### config.mk
export PLATFORM = asap7
export DESIGN_NAME = sort_job_arbiter
export DESIGN_NICKNAME = d
export VERILOG_FILES = /design/src/rtl/sort_job_arbiter.sv
export SDC_FILE = /design/constraint.sdc
export NUM_CORES = 1
export LEC_CHECK = 0
export BUFFER_PORTS_ARGS = -buffer_cell BUFx2_ASAP7_75t_R
export CORE_ASPECT_RATIO = 1.2
export CORE_MARGIN = 2
export CORE_UTILIZATION = 25
export CORNER = TC
export CTS_CLUSTER_DIAMETER = 15
export DETAILED_ROUTE_END_ITERATION = 7
export PLACE_DENSITY = 0.55
export SYNTH_ARGS = -nofsm -noshare
export SYNTH_HDL_FRONTEND = slang
export SYNTH_SLANG_ARGS = --single-unit
### constraint.sdc
# times in ps, capacitances in fF
create_clock -name clk -period 220 [get_ports clk]
set_input_delay 33 -clock clk [delete_from_list [all_inputs] [get_ports clk]]
set_output_delay 33 -clock clk [all_outputs]
set_load 1 [all_outputs]
### src/rtl/sort_job_arbiter.sv
// Round-robin front end that shares one odd-even sort engine between NUM_REQ requesters.
// Optional macro SORT_TIMEOUT_EN bounds the RUN state and reports a timeout through rsp_err.
module sort_job_arbiter #(
    parameter int FIX_POINT_WIDTH = 16,
    parameter int DATA_NUM        = 8,
    parameter int NUM_REQ         = 2,
    parameter int ID_W            = 2,
    parameter int TIMEOUT_CYCLES  = 255
) (
    input  logic                                        clk,
    input  logic                                        rst,
    input  logic [NUM_REQ-1:0]                          req_valid,
    output logic [NUM_REQ-1:0]                          req_ready,
    input  logic [NUM_REQ*DATA_NUM*FIX_POINT_WIDTH-1:0] req_data,
    output logic                                        sort_en,
    output logic [DATA_NUM*FIX_POINT_WIDTH-1:0]         sort_in,
    input  logic [FIX_POINT_WIDTH-1:0]                  sort_max,
    input  logic                                        sort_finish,
    output logic                                        rsp_valid,
    input  logic                                        rsp_ready,
    output logic [FIX_POINT_WIDTH-1:0]                  rsp_max,
    output logic [ID_W-1:0]                             rsp_id,
    output logic                                        rsp_err,
    output logic                                        busy
);

    localparam int VEC_W = DATA_NUM * FIX_POINT_WIDTH;
    localparam int CNT_W = $clog2(TIMEOUT_CYCLES + 1);

    typedef enum logic [1:0] {IDLE, START, RUN, RESP} state_t;

    state_t             state;
    logic [ID_W-1:0]    rr_ptr;
    logic [ID_W-1:0]    grant_id;
    logic [ID_W-1:0]    pick_id;
    logic [CNT_W-1:0]   counter;
    logic [CNT_W-1:0]   cnt_next;
    logic               found;
    logic               accept;
    int                 cand;

`ifdef SORT_TIMEOUT_EN
    logic               err_q;
    assign rsp_err = err_q;
`else
    assign rsp_err = 1'b0;
`endif

    // Grant search starts one past the last winner; ready is also gated by reset
    // so nothing looks accepted while the block is held in reset.
    always_comb begin
        req_ready = '0;
        pick_id   = '0;
        found     = 1'b0;
        cand      = 0;
        if (state == IDLE && rst) begin
            for (int i = 0; i < NUM_REQ; i++) begin
                cand = int'(rr_ptr) + 1 + i;
                if (cand >= NUM_REQ) cand = cand - NUM_REQ;
                if (!found && ((req_valid >> cand) & NUM_REQ'(1)) != '0) begin
                    found     = 1'b1;
                    req_ready = NUM_REQ'(1) << cand;
                    pick_id   = ID_W'(cand);
                end
            end
        end
    end

    assign accept   = |(req_valid & req_ready);
    assign cnt_next = (counter == CNT_W'(TIMEOUT_CYCLES)) ? counter : counter + 1'b1;
    assign busy     = (state != IDLE);

    always_ff @(posedge clk or negedge rst) begin
        if (!rst) begin
            state     <= IDLE;
            rr_ptr    <= ID_W'(NUM_REQ - 1);
            grant_id  <= '0;
            sort_en   <= 1'b0;
            sort_in   <= '0;
            rsp_valid <= 1'b0;
            rsp_max   <= '0;
            rsp_id    <= '0;
            counter   <= '0;
`ifdef SORT_TIMEOUT_EN
            err_q     <= 1'b0;
`endif
        end else begin
            sort_en <= 1'b0;
            case (state)
                IDLE: begin
                    if (accept) begin
                        sort_in  <= req_data[int'(pick_id)*VEC_W +: VEC_W];
                        grant_id <= pick_id;
                        rr_ptr   <= pick_id;
                        sort_en  <= 1'b1;
                        state    <= START;
                    end
                end
                START: begin
                    counter <= '0;
                    state   <= RUN;
                end
                RUN: begin
                    counter <= cnt_next;
                    if (sort_finish) begin
                        rsp_max   <= sort_max;
                        rsp_id    <= grant_id;
                        rsp_valid <= 1'b1;
                        state     <= RESP;
`ifdef SORT_TIMEOUT_EN
                        err_q     <= 1'b0;
                    end else if (cnt_next == CNT_W'(TIMEOUT_CYCLES)) begin
                        // Sorter never answered: report an error result instead of hanging.
                        rsp_max   <= '0;
                        rsp_id    <= grant_id;
                        rsp_valid <= 1'b1;
                        err_q     <= 1'b1;
                        state     <= RESP;
`endif
                    end
                end
                RESP: begin
                    if (rsp_ready) begin
                        rsp_valid <= 1'b0;
                        state     <= IDLE;
                    end
                end
                default: state <= IDLE;
            endcase
        end
    end

endmodule
Yosys cells after proc, flatten, opt, wreduce, memory -nomap -nowiden

Cells that the tools add are included.

Bits in registers: 154
Latch bits: 0
Memory bits (writable): 0
Memory bits (read-only): 0
Input bits: 278
Output and inout bits: 152
Logic and storage cells: 58
Memories: 0

Add/sub/neg operators: 4
Multiply operators: 0
Divide/modulo/power cells: 0
$lt $le $gt $ge: 2
Equal/unequal tests: 6
Shift-type cells: 5
Mux-type cells: 21
Bitwise logic cells: 1
Reduce and logical (&&, ||, !) cells: 11

Operator list:

| cell                                                                   | count |
|---|---|
| 256-bit by 10-bit indexed part select with 128-bit output              | 1 |
| 32-bit 2-to-1 mux                                                      | 4 |
| 1-bit by 32-bit << shifter with 2-bit output, first input constant     | 2 |
| 2-bit by 32-bit >> shifter with 1-bit output                           | 2 |
| 32-bit by 3-bit >= comparator with 1-bit output, second input constant | 1 |
| 32-bit by 3-bit subtractor with 32-bit output, second input constant   | 1 |
| 2-bit 2-to-1 mux                                                       | 9 |
| 2-bit case mux with 4 select lines                                     | 1 |
| 1-bit 2-to-1 mux                                                       | 6 |
| 2-bit != test, second input constant                                   | 3 |
| 3-bit AND reduction                                                    | 2 |
| 4-bit by 2-bit subtractor with 5-bit output, second input constant     | 1 |
| 3-bit by 1-bit adder with 4-bit output, second input constant          | 1 |
| 2-bit equality test, second input constant                             | 2 |
| 4-bit by 2-bit >= comparator with 1-bit output, second input constant  | 1 |
| 2-bit AND reduction                                                    | 2 |
| 2-bit nonzero test                                                     | 2 |
| 2-bit by 1-bit adder with 3-bit output, second input constant          | 1 |
| 2-bit AND                                                              | 1 |
| 2-bit by 1-bit equality test with 1-bit output, second input constant  | 1 |
| 1-bit logical AND                                                      | 2 |
| 2-bit zero test                                                        | 1 |
| 1-bit case mux with 2 select lines                                     | 1 |
| 2-bit OR reduction                                                     | 1 |
| 1-bit zero test                                                        | 1 |

Depth between registers and ports, before layout

Gate-level depths: netlist of the first run.

Word-level depth: 15
Depth in mapped cells: 7
Gate-level depth less buffers: 4

Worst setup path after synthesis of the first run

Ideal clock, no wire load.

Path type: reg2reg
Start point: register state[0]
End point: register sort_in[0]
Setup time: 18.8 ps
Arrival time: 234.9 ps
Data required time: 201.2 ps
Path slack: -33.7 ps
Stages on the path, launching flop included: 8
Buffers on the path: 3
Clock period less this slack: 253.7 ps
Path through: DFFASRHQNx1 -> AND3x2 -> OA211x2 -> BUFx6f -> BUFx12f -> BUFx6f -> AO21x1 -> OA22x2

Longest elaborated chain between the ends: 6
Elaborated cells between the ends (all ways): 8
Those cells by class: 1 x shift; 2 x mux; 1 x bitwise; 4 x reduce/logical

RTL lines:

| what                                                                                              | line   | source |
|---|---|---|
| start, declared                                                                                   | 32     | `state_t state;` |
| start signal, assigned                                                                            | 75     | `state <= IDLE;` |
| start signal, assigned                                                                            | 96     | `state <= START;` |
| start signal, assigned                                                                            | 101    | `state <= RUN;` |
| 2-bit zero test (*)                                                                               | 56, 89 |  |
| branches (longest 5 deep; another with 256-bit by 10-bit indexed part select with 128-bit output) | --     |  |
| end signal, assigned                                                                              | 92     | `sort_in <= req_data[int'(pick_id)*VEC_W +: VEC_W];` |
| end, declared                                                                                     | 16     | `output logic [DATA_NUM*FIX_POINT_WIDTH-1:0] sort_in,` |

Mark *: on every way between the ends.
A chain may end at the register's enable or synchronous reset.

Worst setup path in the final report of the first run

Start point: register state[0]
End point: output port req_ready[1]

Longest elaborated chain between the ends: 3

RTL lines:

| what              | line | source |
|---|---|---|
| 2-bit zero test   | 56   | `if (state == IDLE && rst) begin` |
| 1-bit logical AND | 56   |  |
| 2-bit 2-to-1 mux  | 56   |  |
| end, declared     | 13   | `output logic [NUM_REQ-1:0] req_ready,` |

Every way passes these cells.

==> impl_metrics.csv, run 1 <==
group,metric,value,unit
timing,slew_headroom,29.3,%
run_status,outcome,"complete, but fails checks",
synth,yosysTopAreaCell,"DFFASRHQNx1",
clock_network,htree_levels,4,
timing,period_share,133,%
critical_path,crit_path_end_kind,"output port",
cells_and_area,final_cell_mix,"BUFx2 (707), INVx1 (276), DFFASRHQNx1 (151), TIEHIx1 (151), AO21x1 (146)",
drt,drt_iter0_drc,212,
min_path,hold_class,"primary input to register",
global_route,grt_pass1_wl,6660,µm
timing,fin_ws,-72.2,ps
drt,drtPass1Iterations,4,
drt,vias,12200,
critical_path,setup.worst_path.start,"state[0]$_DFFE_PN0P_",
timing,setup_viol,138,
synth,synth_area_leaders,"DFFASRHQNx1 (47%), OA22x2 (15%), AO21x1 (10%)",
drt,remaining_drc_errors,0,
floorplanning,die_width,24.2,µm
floorplanning,coreArea,483,µm²
synth,netlist_area,122,µm²
drt,wl_m3,1990,µm
clock_network,clk_latency,81,ps
critical_path,worstSetupStartpointType,"register",
power,total_power,4.87,mW
cells_and_area,design_area,207,µm²
synth,yosys_warnings,1,
timing,whs,5.64,ps
critical_path,cp_data_required_time,187,ps
placed_design,placed_area,164,µm²
critical_path,cp-endpoint,"req_ready[1]",
power,leakage,183,nW
floorplanning,dieArea,682,µm²
synth,yosysSeqAreaShare,46.9,%
drt,wl_m2,1650,µm
placed_design,dpl_worst_slack,-52.5,ps
timing,slew_violations,0,
critical_path,reg2regPathDepth,8,
synth,synth_seq_cells,151,
cells_and_area,num_antenna_cells,0,
timing,hold_violations,0,
floorplanning,start_util,25.3,%
clock_network,clock-sinks,151,
drt,final_antenna_net_count,0,
timing,rsz0062_at_grt,"true",
global_route,grt_max_degree,103,
drt,wl_m4,674,µm
critical_path,r2r_start,"state[0]$_DFFE_PN0P_",
synth,yosysUniqueCellTypes,19,
drt,wl_per_cell,2.24,µm
critical_path,cp.arrival,259,ps
clock_network,clock_tree.buffer_depth,2,
cells_and_area,drive_above_1_share,53.1,%
timing,worst_pin_slew,226,ps
cells_and_area,final_common_cell,"BUFx2",
placed_design,io_buffers,427,
critical_path,critPathKind,"register to output port",
critical_path,r2r-end,"sort_in[29]$_DFFE_PN0P_",
power,ir_worst_vdd,7.58,mV
global_route,track_usage,7.77,%
synth,yosysTopAreaCellShare,46.9,%
cells_and_area,area_growth,69.7,%
critical_path,crit_fanout,2,
clock_network,cts_tree,"done",
drt,via_per_inst,5.94,
timing,fmax,3.42,GHz
drt,finalWirelength,4580,µm
cells_and_area,utilization,42.9,%
timing,period_needed,292,ps
cells_and_area,num-fill-cells,2292,
floorplanning,io_pins,430,
synth,syn_area_per_cell,0.131,µm²
placed_design,hpwl,3200,µm
floorplanning,die_y,28.2,µm
power,powerDensity,23500,nW/µm²
clock_network,cts_root_buffer,"BUFx8",
placed_design,place_congestion,0.566,
job,max-cap-violations,0,
synth,syn_inst,932,
run_status,violations,"negative setup slack",
clock_network,cts_buffers,17,
global_route,overflow,0,
critical_path,reg2reg_slack,-70,ps
cells_and_area,final_nets,2135,
clock_network,clk_pin_slew,13,ps
floorplanning,rows,89,
timing,clock_skew,7.70,ps
global_route,first_global_vias,11500,
-- area by class of cell --
cell class	count	area, µm²	share of cell area (%)
inverter	281	12.5	6.04
clock inverter	5	0.408	0.197
tie	153	6.69	3.23
timing repair buffer	819	72.3	34.9
multi-input combinational	434	46.0	22.2
clock buffer	26	6.66	3.22
tap	178	5.19	2.51
sequential	151	57.2	27.6
-- cells by family after synthesis --
group / count (synthesis) / synth area share [%]
other cells: 2 / 0.0717
buf+inv: 345 / 15.7
simple gates: 154 / 11.1
compound gates: 280 / 26.3
flops: 151 / 46.9
-- routing by layer --
layer / vias up / part of all wire (%) / global-route usage (%)
M1: 4570 / - / -
M3: 972 / 43 / 14.2
M7: - / 0 / 0
M2: 6401 / 36 / 16.3
M6: 2 / 0 / 0
M4: 203 / 15 / 4.84
M5: 2 / 6.0 / 3.08
-- cell usage after synthesis (all sizes together) --
master and count:
AND2 2, TIEHI 1, NAND2 3, NOR2 144
OAI21 3, AO21 146, INV 281, BUF 64
OA211 1, OR3 2, TIELO 1, OA22 128
OA21 2, AND3 3, DFFASRHQN 151
-- power breakdown --
part	total (mW)	leakage, nW	internal (mW)	switching [mW]
combinational	2.28	144	1.29	0.987
sequential	1.59	27.9	1.45	0.137
clock	1.00	10.7	0.637	0.368
-- critical path, cell delays in order, from the launching register on --
cell and delay [ps]:
DFFASRHQNx1 60, AND3x2 24, OA211x2 41, BUFx12f 21
BUFx12f 16, BUFx6f 15
-- stage by stage --
stage          instances  setup TNS, ps
6_report            2047          -7727
5_1_grt             2047          -9136
4_1_cts             2031          -7982
3_5_place_dp        1668          -5375
3_3_place_gp        1668          -5404
2_1_floorplan       1083          -4359
-- sequential cells by signal (all words and copies together), names as in the netlist --
| signal | flops |
|---|---|
| rsp_valid | 1 |
| state | 2 |
| rr_ptr | 1 |
| rsp_id | 1 |
| sort_in | 128 |
| grant_id | 1 |
| rsp_max | 16 |
| sort_en | 1 |
-- how the worst min path moves through the flow --
stage	startpoint	end	slack, ps	depth (start not counted)
after floorplan	rst	rr_ptr[0]$_DFFE_PN1P_	6	0
after global placement	sort_max[8]	rsp_max[8]$_DFFE_PN0P_	58	2
after detailed placement	sort_max[12]	rsp_max[12]$_DFFE_PN0P_	58	2
after CTS	sort_max[2]	rsp_max[2]$_DFFE_PN0P_	2	4
after global routing	sort_max[9]	rsp_max[9]$_DFFE_PN0P_	1	4
final	sort_max[9]	rsp_max[9]$_DFFE_PN0P_	6	4
-- repair_timing --
action | CTS | global route
endpoints found under the setup margin | 133 | 169
resized for setup | 129 | 52
gates cloned | 20 | 6
pin swaps | 4 | 6
setup buffers | 22 | 13
hold buffers | 291 | 0
endpoints found under the hold margin | 148 | 0
(Power assumes the default switching activity.)
==> run 2, diff against run 1 <==
Settings changed: SKIP_CTS_REPAIR_TIMING from default to 1.
==> run 2 against run 1 <==
Compared with the run above:
- hold slack got worse by 5.1 ps
- non-clock buffer count shrank 12
- die area unchanged
- worst setup slack got worse by 9.8 ps
- critical path depth stayed put
- largest cell class unchanged
- clock skew shrank 0.76 ps
- the run still ends with negative setup slack unresolved
- critical endpoint unchanged
==> impl_metrics.csv, run 2 (same netlist as run 1, synthesis figures left out) <==
group,metric,value,unit
critical_path,crit_fanout,7,
drt,via_per_inst,5.84,
critical_path,cpMostUsedCell,"BUFx12f",
power,leakage,167,nW
global_route,grt_max_degree,103,
cells_and_area,final_cell_mix,"BUFx2 (711), INVx1 (277), DFFASRHQNx1 (151), TIEHIx1 (151), AO21x1 (146)",
timing,fmax,3.31,GHz
power,ir_worst_vdd,7.57,mV
job,max-cap-violations,0,
drt,final_antenna_net_count,0,
cells_and_area,layout.cells.non_filler,2035,
cells_and_area,final_nets,2123,
timing,slew_headroom,27.8,%
placed_design,io_buffers,427,
timing,setup_viol,149,
run_status,violations,"negative setup slack",
floorplanning,rows,89,
critical_path,reg2reg_slack,-67,ps
drt,finalWirelength,4470,µm
critical_path,path_delay_family,"flip-flops",
cells_and_area,final_common_cell,"BUFx2",
critical_path,crit_path_end_kind,"output port",
critical_path,r2r_start,"state[1]$_DFFE_PN0P_",
placed_design,placed_area,164,µm²
clock_network,cts_tree,"done",
clock_network,htree_levels,4,
cells_and_area,largest-register,"sort_in",
drt,remaining_drc_errors,0,
placed_design,place_congestion,0.566,
drt,drtPass1Iterations,4,
critical_path,r2r-end,"sort_in[29]$_DFFE_PN0P_",
critical_path,critPathKind,"register to output port",
global_route,first_global_vias,9650,
critical_path,cp.arrival,269,ps
timing,worst_pin_slew,231,ps
cells_and_area,area_growth,65.5,%
critical_path,cp_num_buf_inv,3,
critical_path,cp_slowest_cell,"DFFASRHQNx1",
timing,period_needed,302,ps
clock_network,clock-sinks,151,
critical_path,reg2regPathDepth,7,
timing,period_share,137,%
run_status,outcome,"complete, but fails checks",
clock_network,clk_latency,80,ps
floorplanning,die_width,24.2,µm
floorplanning,start_util,25.3,%
timing,rsz0062_at_grt,"true",
critical_path,slowest_delay,60,ps
cells_and_area,num_antenna_cells,0,
timing,clock_skew,6.94,ps
placed_design,hpwl,3200,µm
clock_network,clk_pin_slew,13,ps
critical_path,cp_data_required_time,187,ps
critical_path,worstSetupStartpointType,"register",
placed_design,dp.cells,1668,
cells_and_area,multiInputGateArea,46.1,µm²
drt,drt_iter0_drc,179,
global_route,overflow,0,
floorplanning,die_y,28.2,µm
power,powerDensity,23900,nW/µm²
cells_and_area,top_regs,"sort_in x128, rsp_max x16, state x2",
timing,hold_violations,0,
clock_network,cts_root_buffer,"BUFx8",
floorplanning,io_pins,430,
drt,wl_per_cell,2.20,µm
min_path,hold_class,"primary input to async pin",
cells_and_area,num-fill-cells,2326,
floorplanning,coreArea,483,µm²
cells_and_area,design_area,202,µm²
timing,fin_ws,-82.0,ps
floorplanning,dieArea,682,µm²
clock_network,cts_buffers,17,
cells_and_area,largest_reg_flops,128,
cells_and_area,regArea,57.2,µm²
cells_and_area,drive_above_1_share,52.8,%
placed_design,dpl_worst_slack,-52.5,ps
timing,slew_violations,0,
drt,vias,11900,
global_route,track_usage,6.96,%
global_route,grt_pass1_wl,5860,µm
critical_path,crit_chain,"AND3x2 -> OA211x2 -> BUFx12f -> BUFx12f -> BUFx6f",
clock_network,clock_tree.buffer_depth,2,
==> run 2: how the worst max path moves through the flow <==
| stage | from | end | slack (ps) | cells after the start |
|---|---|---|---|---|
| 2_1_floorplan | state[0]$_DFFE_PN0P_ | sort_in[0]$_DFFE_PN0P_ | -34 | 7 |
| 3_3_place_gp | rst | rr_ptr[0]$_DFFE_PN1P_ | -54 | 3 |
| 3_5_place_dp | rst | rr_ptr[0]$_DFFE_PN1P_ | -53 | 3 |
| 4_1_cts | state[0]$_DFFE_PN0P_ | req_ready[1] | -114 | 5 |
| 5_1_grt | state[1]$_DFFE_PN0P_ | req_ready[1] | -93 | 5 |
| 6_report | state[1]$_DFFE_PN0P_ | req_ready[1] | -82 | 5 |
==> run 2: power breakdown <==
part	total, mW	internal, mW	switching [mW]
sequential	1.59	1.45	0.136
clock	1.00	0.637	0.367
combinational	2.24	1.26	0.981
total	4.83	3.35	1.48
==> run 2: area by class of cell <==
cell class              instances  share of cell area [%]
tie cells                     153                    3.31
multi-input cells             434                    22.8
inverters                     281                    6.17
repair buffers                807                    33.3
clock inverters                 5                   0.202
flip-flops and latches        151                    28.3
clock buffers                  26                    3.30
well taps                     178                    2.57
==> run 2: stage by stage <==
stage | setup TNS (ps) | util (%) | hold slack [ps] | total power [mW]
2_1_floorplan | -4359 | - | 6.33 | 2.79
3_3_place_gp | -5404 | 34.0 | 57.7 | 3.53
3_5_place_dp | -5375 | 34.0 | 57.9 | 3.55
4_1_cts | -5431 | 35.5 | -31.5 | 4.56
5_1_grt | -7862 | 41.8 | 1.32 | 5.02
6_report | -6765 | 41.8 | 0.585 | 4.83
==> run 2: per-layer routing <==
layer	GRT usage, %	up-vias	wire (µm)
M2	13.8	6225	1600
M6	0	0	0
M3	10.8	906	1900
M7	0	-	0
M5	4.43	4	290
M4	6.20	212	675
M1	-	4546	-
==> run 3, diff against run 2 <==
Settings changed: CORE_UTILIZATION 25 to 45, PLACE_DENSITY 0.55 to 0.84.
==> run 3 against run 2 <==
Compared with the run above:
- sequential power about the same
- critical path type unchanged
- die area down 38%
- utilization up 38 points
- largest cell class unchanged
- via count up 14%
- the run ends with max-slew violations, negative setup slack unresolved
- fmax down 1.4%
==> impl_metrics.csv, run 3 (same netlist as run 1, synthesis figures left out) <==
group,metric,value,unit
global_route,track_usage,10.2,%
clock_network,clock_tree.buffer_depth,2,
run_status,outcome,"complete, but fails checks",
cells_and_area,area_growth,74.7,%
cells_and_area,final_common_cell,"BUFx2",
drt,remaining_drc_errors,0,
placed_design,hpwl,2910,µm
power,leakage,195,nW
drt,wl_per_cell,2.56,µm
drt,drtPass1Iterations,5,
power,ir_worst_vdd,8.05,mV
critical_path,crit_path_end_kind,"output port",
drt,final_antenna_net_count,0,
clock_network,cts_tree,"done",
clock_network,clk_latency,86,ps
timing,worst_pin_slew,346,ps
placed_design,place_congestion,0.591,
timing,clock_skew,5.65,ps
drt,via_per_inst,6.54,
timing,hold_violations,0,
clock_network,cts_buffers,17,
global_route,grt_max_degree,141,
cells_and_area,final_cell_mix,"BUFx2 (641), INVx1 (276), BUFx3 (163), DFFASRHQNx1 (151), TIEHIx1 (151)",
floorplanning,rows,66,
critical_path,worstSetupStartpointType,"register",
cells_and_area,utilization,80.0,%
timing,setup_viol,162,
floorplanning,die_y,22.0,µm
floorplanning,die_width,19.0,µm
job,max-cap-violations,0,
cells_and_area,drive_above_1_share,55.3,%
floorplanning,coreArea,267,µm²
cells_and_area,regArea,57.2,µm²
drt,drt_iter0_drc,326,
global_route,overflow,0,
critical_path,critPathKind,"register to output port",
timing,slew_violations,41,
timing,fin_ws,-86.3,ps
critical_path,cp_data_required_time,187,ps
cells_and_area,top_regs,"sort_in x128, rsp_max x16, state x2",
timing,period_share,139,%
floorplanning,io_pins,430,
power,powerDensity,23700,nW/µm²
clock_network,cts_root_buffer,"BUFx4",
floorplanning,dieArea,419,µm²
timing,rsz0062_at_grt,"true",
run_status,violations,"max-slew violations, negative setup slack",
placed_design,io_buffers,427,
drt,vias,13600,
min_path,hold_class,"primary input to register",
timing,period_needed,306,ps
cells_and_area,final_nets,2212,
cells_and_area,num_antenna_cells,0,
global_route,first_global_vias,9755,
cells_and_area,num-fill-cells,845,
timing,fmax,3.26,GHz
floorplanning,start_util,45.8,%
cells_and_area,multiInputGateArea,46.3,µm²
clock_network,clock-sinks,151,
critical_path,crit_fanout,5,
timing,slew_headroom,-8.17,%
cells_and_area,largest-register,"sort_in",
cells_and_area,largest_reg_flops,128,
power,total_power,5.05,mW
clock_network,htree_levels,4,
critical_path,cp.arrival,273,ps
drt,finalWirelength,5330,µm
global_route,grt_pass1_wl,5400,µm
clock_network,clk_pin_slew,18,ps
==> run 3: cell count changes in the layout (fill, tap and decap cells not counted), sizes merged <==
cell and delta:
CKINVDC +1, BUF +84, INV +5
==> run 3: final timing paths <==
check / start / end / slack (ps) / cells after the start
min: req_data[115] / sort_in[115]$_DFFE_PN0P_ / 5 / 5
min in group asynchronous: rst / sort_in[101]$_DFFE_PN0P_ / 9 / 4
max in group asynchronous: rst / rr_ptr[0]$_DFFE_PN1P_ / 24 / 4
max reg2reg: state[0]$_DFFE_PN0P_ / sort_in[35]$_DFFE_PN0P_ / -66 / 8
max: state[0]$_DFFE_PN0P_ / req_ready[1] / -86 / 5
min reg2reg: grant_id[0]$_DFFE_PN0P_ / grant_id[0]$_DFFE_PN0P_ / 65 / 1
==> run 3: through the flow <==
stage	TNS [ps]	std cells	area [µm²]	worst slack [ps]	hold WS [ps]
final	-7766	2079	213	-86.3	5.29
after global routing	-9031	2079	213	-98.5	1.43
after CTS	-4508	1653	168	-118	-36.7
after detailed placement	-3346	1621	163	-29.9	58.0
after global placement	-3044	1621	163	-26.7	57.6
after floorplan	-4359	1083	129	-33.7	6.33
==> run 3: area by class of cell <==
class                   count  share of cell area [%]
repair buffers            896                    38.2
flip-flops and latches    151                    26.8
multi-input cells         434                    21.7
inverters                 281                    5.83
tie cells                 153                    3.14
clock buffers              21                    1.89
well taps                 132                    1.81
clock inverters            11                   0.602
==> run 3: critical path, stage by stage, from the launching register on <==
cell,delay (ps)
DFFASRHQNx1,62
AND3x2,25
OA211x2,43
BUFx12f,22
BUFx12f,18
BUFx6f,16
==> run 3: power by group <==
part	switching, mW	total (mW)	internal (mW)
Clock	0.360	0.763	0.403
Sequential	0.164	1.61	1.44
Combinational	1.13	2.67	1.54
Total	1.65	5.05	3.39
==> run 3: routing by layer <==
metal | GRT usage (%) | vias up | wire (µm)
M3 | 17.5 | 1650 | 2640
M1 | - | 4725 | -
M4 | 7.81 | 305 | 943
M2 | 19.5 | 6910 | 1390
M7 | 0 | - | 3
M6 | 0 | 2 | 1
M5 | 6.27 | 6 | 346
